[src/rtl/div_pkg.sv]
// div_pkg: shared types and constants for the sequential divide controller.
//   div_state_t       - controller state encoding (legacy 3-bit codes)
//   DIV_WIDTH_DEFAULT - default operand/result width
package div_pkg;

    localparam int DIV_WIDTH_DEFAULT = 64;

    typedef enum logic [2:0] {
        IDLE = 3'd0,
        PREP = 3'd1,
        ITER = 3'd2,
        FIX  = 3'd3,
        DONE = 3'd4
    } div_state_t;

endpackage

[src/rtl/div_step.sv]
// div_step: one combinational radix-2 restoring divide step.
//   rem      in  WIDTH+1  partial remainder before the shift
//   dvd_msb  in  1        dividend bit shifted into the remainder
//   dsr_mag  in  WIDTH    divisor magnitude
//   rem_next out WIDTH+1  partial remainder after the step
//   q_bit    out 1        quotient bit produced by this step
module div_step
    import div_pkg::*;
#(
    parameter int WIDTH = DIV_WIDTH_DEFAULT
) (
    input  logic [WIDTH:0]   rem,
    input  logic             dvd_msb,
    input  logic [WIDTH-1:0] dsr_mag,
    output logic [WIDTH:0]   rem_next,
    output logic             q_bit
);

    // One extra bit of headroom so the trial sign is exact for any shifted value.
    logic [WIDTH+1:0] shifted;
    logic [WIDTH+1:0] trial;

    always_comb begin
        shifted  = {rem, dvd_msb};
        trial    = shifted - {2'b00, dsr_mag};
        q_bit    = ~trial[WIDTH+1];
        rem_next = q_bit ? trial[WIDTH:0] : shifted[WIDTH:0];
    end

endmodule

[src/rtl/div_seq_ctrl.sv]
// div_seq_ctrl: multi-cycle signed divider (restoring, one bit per cycle).
//   clk, rst_n           clock and synchronous active-low reset
//   flush                synchronous abort back to IDLE
//   start_valid/ready    operand handshake (a = dividend, b = divisor)
//   res_valid/ready      result handshake
//   q, r                 quotient (toward zero), remainder (sign of dividend)
//   div_by_zero          result came from b == 0
//   busy                 controller is not IDLE
module div_seq_ctrl
    import div_pkg::*;
#(
    parameter int WIDTH = DIV_WIDTH_DEFAULT
) (
    input  logic                    clk,
    input  logic                    rst_n,
    input  logic                    flush,
    input  logic                    start_valid,
    output logic                    start_ready,
    input  logic signed [WIDTH-1:0] a,
    input  logic signed [WIDTH-1:0] b,
    output logic                    res_valid,
    input  logic                    res_ready,
    output logic signed [WIDTH-1:0] q,
    output logic signed [WIDTH-1:0] r,
    output logic                    div_by_zero,
    output logic                    busy
);

    localparam int CNT_W = $clog2(WIDTH) + 1;
    localparam logic [CNT_W-1:0] LAST_STEP = CNT_W'(WIDTH - 1);

    div_state_t       state;
    logic [WIDTH-1:0] dvd;      // operand a, then |a|, then the quotient as it shifts in
    logic [WIDTH-1:0] dsr;      // operand b, then |b|
    logic [WIDTH:0]   rem;
    logic [CNT_W-1:0] cnt;
    logic             neg_q;
    logic             neg_r;
    logic [WIDTH:0]   rem_next;
    logic             q_bit;

    // Two's-complement magnitude; the most-negative value maps to 2^(W-1) unsigned.
    function automatic logic [WIDTH-1:0] mag(input logic [WIDTH-1:0] v);
        return v[WIDTH-1] ? (~v + 1'b1) : v;
    endfunction

    // Conditional negate, wrapping modulo 2^W.
    function automatic logic [WIDTH-1:0] cond_neg(input logic [WIDTH-1:0] v, input logic neg);
        return neg ? (~v + 1'b1) : v;
    endfunction

    div_step #(.WIDTH(WIDTH)) u_step (
        .rem      (rem),
        .dvd_msb  (dvd[WIDTH-1]),
        .dsr_mag  (dsr),
        .rem_next (rem_next),
        .q_bit    (q_bit)
    );

    assign start_ready = (state == IDLE);
    assign res_valid   = (state == DONE);
    assign busy        = (state != IDLE);

    // Control and result registers
    always_ff @(posedge clk) begin
        if (!rst_n) begin
            state       <= IDLE;
            q           <= '0;
            r           <= '0;
            div_by_zero <= 1'b0;
        end else if (flush) begin
            state <= IDLE;
        end else begin
            case (state)
                IDLE: begin
                    if (start_valid) begin
                        if (b == '0) begin
                            q           <= '0;
                            r           <= '0;
                            div_by_zero <= 1'b1;
                            state       <= DONE;
                        end else begin
                            state <= PREP;
                        end
                    end
                end
                PREP: state <= ITER;
                ITER: begin
                    if (cnt == LAST_STEP) begin
                        state <= FIX;
                    end
                end
                FIX: begin
                    q           <= cond_neg(dvd, neg_q);
                    r           <= cond_neg(rem[WIDTH-1:0], neg_r);
                    div_by_zero <= 1'b0;
                    state       <= DONE;
                end
                DONE: begin
                    if (res_ready) begin
                        state <= IDLE;
                    end
                end
                default: state <= IDLE;
            endcase
        end
    end

    // Datapath registers: loaded by state, no reset needed
    always_ff @(posedge clk) begin
        case (state)
            IDLE: begin
                if (start_valid) begin
                    dvd   <= a;
                    dsr   <= b;
                    neg_q <= a[WIDTH-1] ^ b[WIDTH-1];
                    neg_r <= a[WIDTH-1];
                end
            end
            PREP: begin
                dvd <= mag(dvd);
                dsr <= mag(dsr);
                rem <= '0;
                cnt <= '0;
            end
            ITER: begin
                rem <= rem_next;
                dvd <= {dvd[WIDTH-2:0], q_bit};
                cnt <= cnt + 1'b1;
            end
            default: ;
        endcase
    end

endmodule
[config.mk]
export PLATFORM = asap7
export DESIGN_NAME = div_seq_ctrl
export DESIGN_NICKNAME = d
export VERILOG_FILES = /design/src/rtl/div_pkg.sv /design/src/rtl/div_step.sv /design/src/rtl/div_seq_ctrl.sv
export SDC_FILE = /design/constraint.sdc
export NUM_CORES = 1
export LEC_CHECK = 0
export BUFFER_PORTS_ARGS = -buffer_cell BUFx2_ASAP7_75t_R
export CAP_MARGIN = 10
export CORE_AREA = 1.2 1.2 35.1 35.3
export CORNER = BC
export CTS_CLUSTER_DIAMETER = 50
export DETAILED_ROUTE_END_ITERATION = 10
export DIE_AREA = 0 0 36.3 36.5
export GPL_TIMING_DRIVEN = 0
export PLACE_DENSITY = 0.57
export SYNTH_ARGS = -nofsm -noshare
export SYNTH_HDL_FRONTEND = slang
export SYNTH_SLANG_ARGS = --single-unit
[constraint.sdc]
# times in ps, capacitances in fF
create_clock -name clk -period 460 [get_ports clk]
set_input_delay 46 -clock clk [delete_from_list [all_inputs] [get_ports clk]]
set_output_delay 46 -clock clk [all_outputs]
set_load 2 [all_outputs]
==> results of run 1 <==
[per-stage QoR]
step	util, %	hold WS (ps)
6_report	36.7	1.87
3_3_place_gp	35.3	34.5
2_1_floorplan	-	34.0
3_5_place_dp	35.3	34.9
4_1_cts	36.7	0.0506
5_1_grt	36.7	0.733
[area by class of cell]
| class | count | area [um^2] | area share (%) |
|---|---|---|---|
| plain buffers | 264 | 19.5 | 4.65 |
| repair buffers | 364 | 26.5 | 6.33 |
| well taps | 313 | 9.13 | 2.18 |
| inverters | 352 | 15.4 | 3.67 |
| clock buffers | 25 | 6.79 | 1.62 |
| flip-flops and latches | 334 | 97.4 | 23.2 |
| multi-input cells | 2210 | 243 | 58.0 |
| clock inverters | 12 | 1.36 | 0.324 |
[routing by layer]
metal / vias up / global-route usage, %
M1: 12000 / -
M2: 18700 / 27.1
M3: 2287 / 23.9
M4: 238 / 3.32
M5: 4 / 1.44
M6: 0 / 0
M7: - / 0
[kinds of logic (layout without fill, tap and decap cells)]
logic type               Yosys count  in the layout
AND/OR/NAND/NOR                  963            963
AO/OA/AOI/OAI                    938            938
flip-flops                       334            334
buffers and inverters            616           1017
adder cells (fa/ha/maj)           43             43
XOR/XNOR                         266            266
[final timing paths]
kind              slack, ps       to  cells past startpoint   start
setup / recovery         42  rem[50]                     15  dsr[0]
hold / removal            2  dsr[27]                      3   b[27]
setup reg to reg         42  rem[50]                     15  dsr[0]
hold reg to reg          35   cnt[5]                      1  cnt[5]
[state kept, by name, indices dropped and copies added, names as in the netlist]
| signal | count |
|---|---|
| r | 64 |
| dvd | 64 |
| dsr | 64 |
| q | 64 |
| neg_r | 1 |
| div_by_zero | 1 |
| cnt | 7 |
| rem | 65 |
| neg_q | 1 |
| state | 3 |
[power by group through the flow]
stage	sequential (mW)	combinational, mW	clock [mW]
global placement	1.38	1.35	0
floorplan	1.37	1.15	0
detailed placement	1.38	1.35	0
finish	1.35	1.39	0.891
global route	1.35	1.43	0.924
CTS	1.35	1.37	0.891
[critical path, stage by stage, from the launching register on]
cell	delay, ps
DFFHQNx1	47
INVx1	21
AND2x2	21
FAx1	20
MAJx2	29
MAJx2	22
AO21x1	25
NAND3x1	18
AO21x1	24
AOI21x1	12
OA21x2	20
XNOR2x2	19
BUFx2	28
BUFx2	38
NAND3x1	23
AO32x1	20
[synthesized netlist by cell type, types with 4 or more instances]
library cell  count  share of area [%]
AND4x2            5               0.16
AO22x1           71                2.5
OR3x1            82                1.9
BUFx2           260                5.1
OR4x1            16               0.44
XNOR2x2         238                 10
OA211x2          49                1.5
AND5x1           25               0.78
AND2x2          353                8.2
OA31x2            5               0.29
DFFHQNx1        334                 26
AOI211x1         11               0.51
NAND2x1         119                2.8
OA21x2           94                2.6
OAI22x1          18               0.70
OR5x1             6               0.19
AO21x1          287                6.7
XOR2x2           26                1.1
AO211x2           4               0.25
AOI21x1          37                1.1
AOI22x1          11               0.43
NAND3x1          15               0.64
NOR2x1           33               0.77
OR2x2            44                1.0
AND4x1           73                2.0
AO222x2           7               0.33
OAI21x1          62                1.9
AND3x1          186                4.3
MAJx2            42                1.5
INVx1           352                4.1
OA222x2          12               0.56
AO32x1          195                6.1
AO221x1          69                2.7
==> reports/results.tsv, run 1 <==
stage	metric	value	unit
status	outcome	finished, final reports clean	
synth	adder-cell area share of the yosys netlist	1.52	%
sta	Slew Viols, Final	0	
final_layout	fin area	419	um^2
drt	M4 Wirelength	1540	um
final_layout	fin nets	3681	
drt	Detail Route M3 WL	6500	um
power_and_ir_drop	NetSw	1.28	mW
worst_setup_path	Worst EP arrival	480	ps
floorplan	Die Width	36.3	um
drt	via count	33200	
grt	GR Overflow Total	0	
place	Post-DP Area	404	um^2
synth	Syn. warnings	1	
place	input/output buffers	263	
synth	largest family of logic cells by synthesized area	compound AO/OA/AOI/OAI gates	
worst_setup_path	worst setup path category	flip-flop to flip-flop	
power_and_ir_drop	peak supply drop	3.34	mV
grt	Overall Global Routing Usage	11.5	%
power_and_ir_drop	Sw Ratio	35.3	%
worst_hold_path	worst min path class	input port to flip-flop	
final_layout	share of layout cells above drive strength 1	43.6	%
synth	xor/xnor share of the synthesized area	11.4	%
clock_network	post-cts gate resize count	0	
final_layout	ant diodes	0	
drt	Post-DRT Antenna Nets	0	
power_and_ir_drop	combinational share of power	38.3	%
power_and_ir_drop	Pwr Density	8660	nW/um^2
clock_network	CTS clk-pin slew, worst paths	17	ps
synth	synthesized instance count	3160	
final_layout	most frequent cells in the layout	BUFx2, AND2x2, INVx1	
clock_network	Clock Sinks	334	
synth	syn_area_per_cell	0.119	um^2
clock_network	postcts setup bufs	0	
synth	ys flop type	DFFHQNx1	
synth	FFs w/ async S/R, synth	0	%
final_layout	post-route insts no fill	3874	
drt	DR DRC count	0	
worst_setup_path	Worst Setup Start Kind	flip-flop	
sta	Worst slew margin	73.6	%
floorplan	I/O pin count	265	
grt	pin count of the biggest net entering global routing	25	
drt	top routing layer in use	M6	
drt	Avg WL per Cell	3.47	um
grt	first-pass GRT wire length	18500	um
clock_network	Post-CTS Hold Fix Bufs	100	
worst_setup_path	critical-path maximum fanout	10	
floorplan	die height	36.5	um
place	Inst Count DP	3736	
sta	fin crit share	90.8	%
synth	syn_nets	3294	
drt	drt initial violations	870	
run	max-capacitance violation count	0	
grt	number of global-route vias before repair	27900	
clock_network	# H-tree levels	1	
sta	Fin Setup TNS	0	ps
power_and_ir_drop	Power Total	3.63	mW
final_layout	area grow syn2layout	11.7	%
floorplan	core area	1140	um^2
sta	Clock Skew	8.30	ps
power_and_ir_drop	internal power	2.35	mW
sta	worst slew pin tran	84.3	ps
floorplan	std cell rows	125	
clock_network	clk root buf	BUFx8	
synth	synthesized area	375	um^2
final_layout	Filler Cells Inserted	5805	
sta	final hold violations	0	
synth	compound-gate portion of the synthesized area	28.4	%
worst_setup_path	Crit. End Element	flip-flop	
power_and_ir_drop	Leak Pwr	295	nW
power_and_ir_drop	share of power burned in registers	37.2	%
synth	Yosys cell types	46	
synth	FF+latch count, synth	334	
clock_network	CTS tree	done	
sta	min setup slack post-route	42.3	ps
place	Final HPWL DP	10700	um
place	GPL Wtd Cong	0.631	
floorplan	die area	1320	um^2
worst_setup_path	required time at the worst-slack endpoint	523	ps
floorplan	Initial Util	32.8	%
clock_network	Max Root-Sink Buffers	3	
sta	Final Critical Period	418	ps
sta	final setup vio count	0	
final_layout	commonest non-fill, non-tap cell in the layout	BUFx2	
drt	First-pass DRT Iterations	4	
drt	routed wire length	13400	um
power_and_ir_drop	clock power share	24.5	%
drt	vias per cell	8.57	
sta	Peak Freq	2390	MHz
clock_network	clock buffer count from CTS	21	
synth	share of the yosys chip area belonging to registers	25.9	%
place	dpl ws	49.1	ps
synth	simple-gate share of the synthesized area	23.5	%
sta	RSZ-0062 raised after global routing	no	
clock_network	Clk Latency, worst-skew pair	75	ps
drt	WL M2	5140	um
No activity file was read; power rests on OpenSTA's default activity.
==> inputs of run 2 (changes only) <==
--- a/config.mk
+++ b/config.mk
@@ -7,13 +7,15 @@
 export LEC_CHECK = 0
 export BUFFER_PORTS_ARGS = -buffer_cell BUFx2_ASAP7_75t_R
 export CAP_MARGIN = 10
-export CORE_AREA = 1.2 1.2 35.1 35.3
+export CORE_AREA = 1.2 1.2 36.3 36.5
 export CORNER = BC
 export CTS_CLUSTER_DIAMETER = 50
 export DETAILED_ROUTE_END_ITERATION = 10
-export DIE_AREA = 0 0 36.3 36.5
+export DIE_AREA = 0 0 37.5 37.7
 export GPL_TIMING_DRIVEN = 0
 export PLACE_DENSITY = 0.57
 export SYNTH_ARGS = -nofsm -noshare
 export SYNTH_HDL_FRONTEND = slang
+export SYNTH_HIERARCHICAL = 1
+export SYNTH_MINIMUM_KEEP_SIZE = 0
 export SYNTH_SLANG_ARGS = --single-unit
==> run 2 against run 1 <==
Effect of this change: routed wire length is 2.6% higher; maximum frequency is 4.5% lower; clock power is 18% higher; cell count is 6.6% higher; critical endpoint is now rem[52]; power is 7.7% higher.
==> reports/results.tsv, run 2 <==
stage	metric	value	unit	change
synth	FFs w/ async S/R, synth	0	%	unchanged
run	max-capacitance violation count	0		unchanged
synth	xor/xnor share of the synthesized area	12.1	%	+0.70 points
clock_network	CTS tree	done		
clock_network	Max Root-Sink Buffers	3		unchanged
floorplan	Initial Util	32.7	%	-0.12 points
drt	drt initial violations	896		+3.0%
place	dpl ws	8.57	ps	-40.5 ps
sta	RSZ-0062 raised after global routing	no		
power_and_ir_drop	NetSw	1.35	mW	+5.6%
final_layout	commonest non-fill, non-tap cell in the layout	BUFx2		
power_and_ir_drop	Leak Pwr	318	nW	+8.0%
power_and_ir_drop	internal power	2.56	mW	+8.9%
sta	fin crit share	95.1	%	+4.3 points
final_layout	most frequent cells in the layout	BUFx2, INVx1, DFFHQNx1		
final_layout	max reg flops	65		unchanged
power_and_ir_drop	peak supply drop	4.39	mV	+31%
synth	ys flop type	DFFHQNx1		
synth	share of the yosys chip area belonging to registers	24.2	%	-1.8 points
clock_network	Clock Sinks	334		unchanged
clock_network	Clk Latency, worst-skew pair	77	ps	+2 ps
clock_network	postcts setup bufs	0		unchanged
drt	via count	34900		+5.3%
synth	Syn. warnings	33		+32
drt	Post-DRT Antenna Nets	0		unchanged
floorplan	Die Width	37.5	um	+3.3%
floorplan	std cell rows	130		+4.0%
clock_network	clk root buf	BUFx8		
worst_setup_path	Worst Setup Start Kind	flip-flop		
power_and_ir_drop	Pwr Density	8690	nW/um^2	+0.29%
worst_setup_path	reg2reg setup slack	23	ps	-20 ps
sta	worst slew pin tran	109	ps	+24.7 ps
worst_setup_path	critical path, cell by cell	INVx2, NOR2x1, FAx1, MAJx2, OA21x2, OR2x2, AO21x1, AO211x2, AND3x2, OA211x2, OR4x1, BUFx3, BUFx4f, AO31x2, XNOR2x1, AO22x1		
synth	syn_area_per_cell	0.119	um^2	+0.11%
synth	largest family of logic cells by synthesized area	compound AO/OA/AOI/OAI gates		
sta	Final Critical Period	437	ps	+19.8 ps
worst_setup_path	Worst EP arrival	500	ps	+20 ps
sta	final hold violations	0		unchanged
synth	syn_nets	3519		+6.8%
drt	First-pass DRT Iterations	4		unchanged
sta	final setup vio count	0		unchanged
floorplan	die height	37.7	um	+3.3%
synth	synthesized instance count	3385		+7.1%
final_layout	Biggest register	rem		
clock_network	clock buffer count from CTS	21		unchanged
floorplan	I/O pin count	265		unchanged
power_and_ir_drop	Sw Ratio	34.6	%	-0.71 points
worst_setup_path	Crit. End Element	flip-flop		
worst_setup_path	worst setup path category	flip-flop to flip-flop		
worst_setup_path	critical-path maximum fanout	12		+2
synth	FF+latch count, synth	334		unchanged
drt	DR DRC count	0		unchanged
worst_hold_path	hold_sp	a[54]		
synth	simple-gate share of the synthesized area	24.5	%	+1.0 points
final_layout	fin nets	3924		+6.6%
synth	synthesized area	402	um^2	+7.2%
sta	Slew Viols, Final	0		unchanged
worst_setup_path	Slowest-stage cell, CP	DFFHQNx1		
worst_hold_path	WHS Endpoint	dvd[54]		
worst_setup_path	RR Endpoint	rem[52]		
sta	Fin Setup TNS	0	ps	unchanged
sta	min setup slack post-route	22.6	ps	-19.8 ps
power_and_ir_drop	combinational share of power	38.2	%	about the same
grt	number of global-route vias before repair	29700		+6.5%
worst_setup_path	delay of the slowest critical-path stage	44	ps	-3 ps
final_layout	share of layout cells above drive strength 1	42.1	%	-1.5 points
grt	pin count of the biggest net entering global routing	24		-4.0%
power_and_ir_drop	clock power share	26.9	%	+2.4 points
grt	GR Overflow Total	0		unchanged
place	GPL Wtd Cong	0.628		-0.36%
sta	Clock Skew	8.55	ps	+0.251 ps
synth	Synth top area share	24.2	%	-1.8 points
worst_setup_path	Reg2Reg Depth	16		+1
synth	post-synth top area cell	DFFHQNx1		
grt	first-pass GRT wire length	19100	um	+3.3%
final_layout	area grow syn2layout	11.9	%	
clock_network	# H-tree levels	1		unchanged
synth	Commonest cells post-synth	INVx1, DFFHQNx1, AND2x2		
synth	adder-cell area share of the yosys netlist	2.17	%	+0.65 points
drt	routed wire length	13800	um	+2.6%
place	Final HPWL DP	11200	um	+4.8%
synth	compound-gate portion of the synthesized area	28.0	%	-0.38 points
grt	Overall Global Routing Usage	11.1	%	-0.43 points
sta	Peak Freq	2290	MHz	-4.5%
synth	Synth area leaders	DFFHQNx1, XNOR2x2, AND2x2, AO21x1, INVx1		
worst_hold_path	worst min path class	input port to flip-flop		
status	outcome	finished, final reports clean		
final_layout	ant diodes	0		unchanged
place	input/output buffers	264		+0.38%
drt	vias per cell	8.46		-1.2%
synth	most frequent cell after synthesis	INVx1		
worst_setup_path	FF-to-FF Start	dvd[63]		
synth	Yosys cell types	47		+2.2%
worst_setup_path	required time at the worst-slack endpoint	523	ps	about the same
sta	Worst slew margin	65.9	%	-7.7 points
drt	Avg WL per Cell	3.34	um	-3.8%
clock_network	CTS clk-pin slew, worst paths	15	ps	-2 ps
worst_hold_path	Hold Crit Depth	4		+1
floorplan	die area	1410	um^2	+6.7%
power_and_ir_drop	share of power burned in registers	34.9	%	-2.3 points
floorplan	core area	1230	um^2	+7.6%
run 2: cell types whose count changed in the layout (fill, tap and decap cells not counted), moves of 42 or more:
cell	previous run	this run
AND4x1	73	160
OA21x2	94	155
AO32x1	195	126
OR2x2	44	86
AND2x2	353	285
INVx1	352	448
BUFx2	626	567
run 2: final cells by class:
class / count / area [um^2]
fill: 6183 / 780
multi-input combinational: 2382 / 269
clock inverter: 6 / 0.846
tap: 326 / 9.51
timing repair buffer: 382 / 27.8
inverter: 452 / 19.8
clock buffer: 32 / 9.54
sequential: 334 / 97.4
buffer: 217 / 16.6
run 2: critical path, delay by kind of cell (launching register included):
family | cells | cell delay (ps)
buffers and inverters | 3 | 71
adder cells (fa/ha/maj) | 2 | 52
XOR/XNOR | 1 | 16
AO/OA/AOI/OAI | 6 | 134
AND/OR/NAND/NOR | 4 | 84
flip-flops | 1 | 44
run 2: power groups by stage:
stage	combinational, mW	sequential (mW)	clock, mW
6_report	1.50	1.36	1.05
2_1_floorplan	1.23	1.38	0
5_1_grt	1.54	1.37	1.09
3_3_place_gp	1.45	1.40	0
3_5_place_dp	1.45	1.40	0
4_1_cts	1.48	1.36	1.06
run 2: per-stage QoR:
stage | hold slack, ps | power, mW | cells | instance area (um^2) | utilization, %
6_report | 4.39 | 3.91 | 4131 | 450 | 36.6
5_1_grt | 0.777 | 4.00 | 4131 | 450 | 36.6
4_1_cts | 0.337 | 3.90 | 4129 | 450 | 36.6
3_5_place_dp | 43.0 | 2.85 | 3975 | 431 | 35.1
3_3_place_gp | 43.1 | 2.85 | 3975 | 431 | 35.1
2_1_floorplan | 40.3 | 2.61 | 3385 | 402 | -
run 2: worst max-delay path by stage:
stage	start	endpoint	slack, ps	cells after the start
floorplan	dvd[63]	rem[52]	78	16
global placement	dvd[63]	rem[52]	6	16
detailed placement	dvd[63]	rem[52]	9	16
CTS	dvd[63]	rem[52]	10	16
global route	dsr[0]	rem[52]	13	17
finish	dvd[63]	rem[52]	23	16
run 2: kinds of logic after synthesis:
logic type      after synthesis
simple gates               1042
compound gates              975
buf+inv                     669
flops                       334
xor+xnor                    299
fa+ha+maj                    66
run 2: what timing repair did:
item | 4_1_cts | 5_1_grt
endpoints found under the setup margin | 0 | 8
hold endpoints to repair | 104 | 2
hold buffers | 116 | 2
gates resized for setup | 0 | 1
run 2: metal layers:
layer / GRT usage (%) / vias up / wire [um] / share of wire [%]
M1: - / 12900 / - / -
M5: 1.87 / 4 / 371 / 2.7
M4: 3.21 / 286 / 1520 / 11
M7: 0 / - / 0 / 0
M6: 0 / 0 / 0 / 0
M3: 22.7 / 2423 / 6590 / 48
M2: 26.0 / 19400 / 5310 / 39
==> inputs of run 3 (changes only) <==
--- a/config.mk
+++ b/config.mk
@@ -14,6 +14,7 @@
 export DIE_AREA = 0 0 37.5 37.7
 export GPL_TIMING_DRIVEN = 0
 export PLACE_DENSITY = 0.57
+export RECOVER_POWER = 50
 export SYNTH_ARGS = -nofsm -noshare
 export SYNTH_HDL_FRONTEND = slang
 export SYNTH_HIERARCHICAL = 1
==> constraint.sdc (replaced) <==
# times in ps, capacitances in fF
create_clock -name clk -period 460 [get_ports clk]
set_input_delay 46 -clock clk [delete_from_list [all_inputs] [get_ports clk]]
set_output_delay 46 -clock clk [all_outputs]
set_load 1 [all_outputs]
==> run 3 against run 2 <==
Effect of this change: global-route usage unchanged; die area did not move; worst setup slack improved by 1.9 ps; maximum frequency is 0.43% higher; sequential cell count is the same; utilization decreased by 0.10 points; sequential share of layout area up 0.061 points; combinational power about the same; clock power is essentially flat; largest cell class unchanged; largest power group unchanged.
==> reports/results.tsv, run 3 (synthesis results as in run 2) <==
stage	metric	value	unit	change
status	outcome	finished, final reports clean		
drt	Post-DRT Antenna Nets	0		unchanged
final_layout	ant diodes	0		unchanged
clock_network	Clk Latency, worst-skew pair	76	ps	about the same
sta	Peak Freq	2300	MHz	+0.43%
clock_network	postcts setup bufs	0		unchanged
worst_hold_path	worst min path class	input port to flip-flop		
floorplan	die height	37.7	um	unchanged
clock_network	clock buffer count from CTS	21		unchanged
final_layout	post-route insts no fill	4131		unchanged
grt	first-pass GRT wire length	19100	um	unchanged
worst_setup_path	RR Endpoint	rem[52]		
drt	First-pass DRT Iterations	6		+2
worst_setup_path	reg2reg setup slack	24	ps	+2 ps
drt	DR DRC count	0		unchanged
power_and_ir_drop	Pwr Density	8700	nW/um^2	+0.15%
drt	drt initial violations	793		-11%
clock_network	Max Root-Sink Buffers	3		unchanged
sta	Clock Skew	7.84	ps	-0.715 ps
worst_hold_path	WHS Endpoint	dvd[54]		
grt	pin count of the biggest net entering global routing	24		unchanged
worst_setup_path	Worst EP arrival	498	ps	-2 ps
final_layout	Biggest register	rem		
run	max-capacitance violation count	0		unchanged
floorplan	std cell rows	130		unchanged
sta	RSZ-0062 raised after global routing	no		
power_and_ir_drop	NetSw	1.35	mW	-0.26%
drt	vias per cell	8.41		-0.57%
floorplan	Die Width	37.5	um	unchanged
sta	Slew Viols, Final	0		unchanged
floorplan	I/O pin count	265		unchanged
floorplan	Initial Util	32.7	%	unchanged
final_layout	share of layout cells above drive strength 1	41.9	%	-0.18 points
worst_setup_path	FF-to-FF Start	dvd[63]		
sta	final hold violations	0		unchanged
power_and_ir_drop	Power Total	3.91	mW	-0.13%
final_layout	fin nets	3924		unchanged
place	Inst Count DP	3975		unchanged
grt	Overall Global Routing Usage	11.1	%	unchanged
grt	GR Overflow Total	0		unchanged
power_and_ir_drop	share of power burned in registers	34.9	%	about the same
power_and_ir_drop	Leak Pwr	318	nW	-0.24%
sta	Fin Setup TNS	0	ps	unchanged
clock_network	Clock Sinks	334		unchanged
sta	Final Critical Period	436	ps	-1.86 ps
drt	via count	34700		-0.57%
place	GPL Wtd Cong	0.628		unchanged
worst_setup_path	critical-path maximum fanout	12		unchanged
sta	Worst slew margin	67.6	%	+1.6 points
power_and_ir_drop	combinational share of power	38.2	%	about the same
sta	final setup vio count	0		unchanged
floorplan	core area	1230	um^2	unchanged
clock_network	CTS tree	done		
power_and_ir_drop	peak supply drop	4.42	mV	+0.64%
final_layout	max reg flops	65		unchanged
place	Final HPWL DP	11200	um	unchanged
worst_setup_path	worst setup path category	flip-flop to flip-flop		
grt	number of global-route vias before repair	29700		unchanged
floorplan	die area	1410	um^2	unchanged
clock_network	# H-tree levels	1		unchanged
clock_network	CTS clk-pin slew, worst paths	15	ps	about the same
worst_setup_path	Worst Setup Start Kind	flip-flop		
worst_hold_path	Hold Crit Depth	4		unchanged
power_and_ir_drop	internal power	2.56	mW	about the same
final_layout	area grow syn2layout	11.5	%	
power_and_ir_drop	clock power share	27.0	%	about the same
clock_network	clk root buf	BUFx8		
worst_setup_path	required time at the worst-slack endpoint	523	ps	about the same
final_layout	commonest non-fill, non-tap cell in the layout	BUFx2		
sta	worst slew pin tran	104	ps	-5.26 ps
worst_hold_path	hold_sp	a[54]		
worst_setup_path	Crit. End Element	flip-flop		
sta	fin crit share	94.7	%	-0.40 points
final_layout	most frequent cells in the layout	BUFx2, INVx1, DFFHQNx1		
drt	Avg WL per Cell	3.34	um	about the same
worst_setup_path	Reg2Reg Depth	16		unchanged
place	input/output buffers	264		unchanged
drt	routed wire length	13800	um	about the same
power_and_ir_drop	Sw Ratio	34.6	%	-0.046 points
==> run 3: worst max path at each step <==
stage | from | to | slack (ps) | cells past startpoint
after detailed placement | dvd[63] | rem[52] | 9 | 16
after global placement | dvd[63] | rem[52] | 6 | 16
after CTS | dvd[63] | rem[52] | 10 | 16
final | dvd[63] | rem[52] | 24 | 16
after floorplan | dvd[63] | rem[52] | 78 | 16
after global routing | dsr[0] | rem[52] | 15 | 17
==> run 3: layout make-up <==
cell class              count  area, um^2
inverters                 452        19.8
well taps                 326        9.51
repair buffers            382        27.8
clock buffers              32        9.54
plain buffers             217        16.4
flip-flops and latches    334        97.4
fillers                  6195         781
multi-input cells        2382         268
clock inverters             6       0.846
==> run 3: critical path: stages, from the launching register on <==
cell,delay (ps)
DFFHQNx1,44
INVx2,28
NOR2x1,20
FAx1,27
MAJx2,25
OA21x2,18
OR2x2,19
AO21x1,19
AO211x2,28
AND3x2,30
OA211x2,24
OR4x1,15
BUFx3,20
BUFx4f,22
AO31x2,28
XNOR2x1,16
AO22x1,17
==> run 3: per-layer routing <==
metal  part of all wire, %  vias up  wire, um  GRT usage [%]
M7                       0        -         0              0
M6                   0.044        0         6              0
M5                     2.8        8       386           1.87
M4                      11      307      1530           3.21
M3                      48     2330      6570           22.7
M2                      38    19200      5290           26.0
M1                       -    12900         -              -
==> run 3: power by group through the flow <==
stage | sequential [mW] | combinational (mW) | clock (mW)
after floorplan | 1.38 | 1.23 | 0
after global placement | 1.40 | 1.45 | 0
after detailed placement | 1.40 | 1.45 | 0
after CTS | 1.36 | 1.48 | 1.06
after global routing | 1.37 | 1.54 | 1.09
final | 1.36 | 1.49 | 1.05
==> run 3: what timing repair did <==
item,4_1_cts,5_1_grt
endpoints found under the hold margin,104,2
resized for setup,0,1
hold buffers,116,2
endpoints found under the setup margin,0,8
==> run 3: stage by stage <==
step | utilization, % | worst slack, ps | instance area (um^2) | hold slack [ps]
after floorplan | - | 78.2 | 402 | 40.3
after global placement | 35.1 | 5.89 | 431 | 43.1
after detailed placement | 35.1 | 8.57 | 431 | 43.0
after CTS | 36.6 | 9.58 | 450 | 0.337
after global routing | 36.5 | 14.5 | 449 | 0.777
final | 36.5 | 24.4 | 449 | 4.65
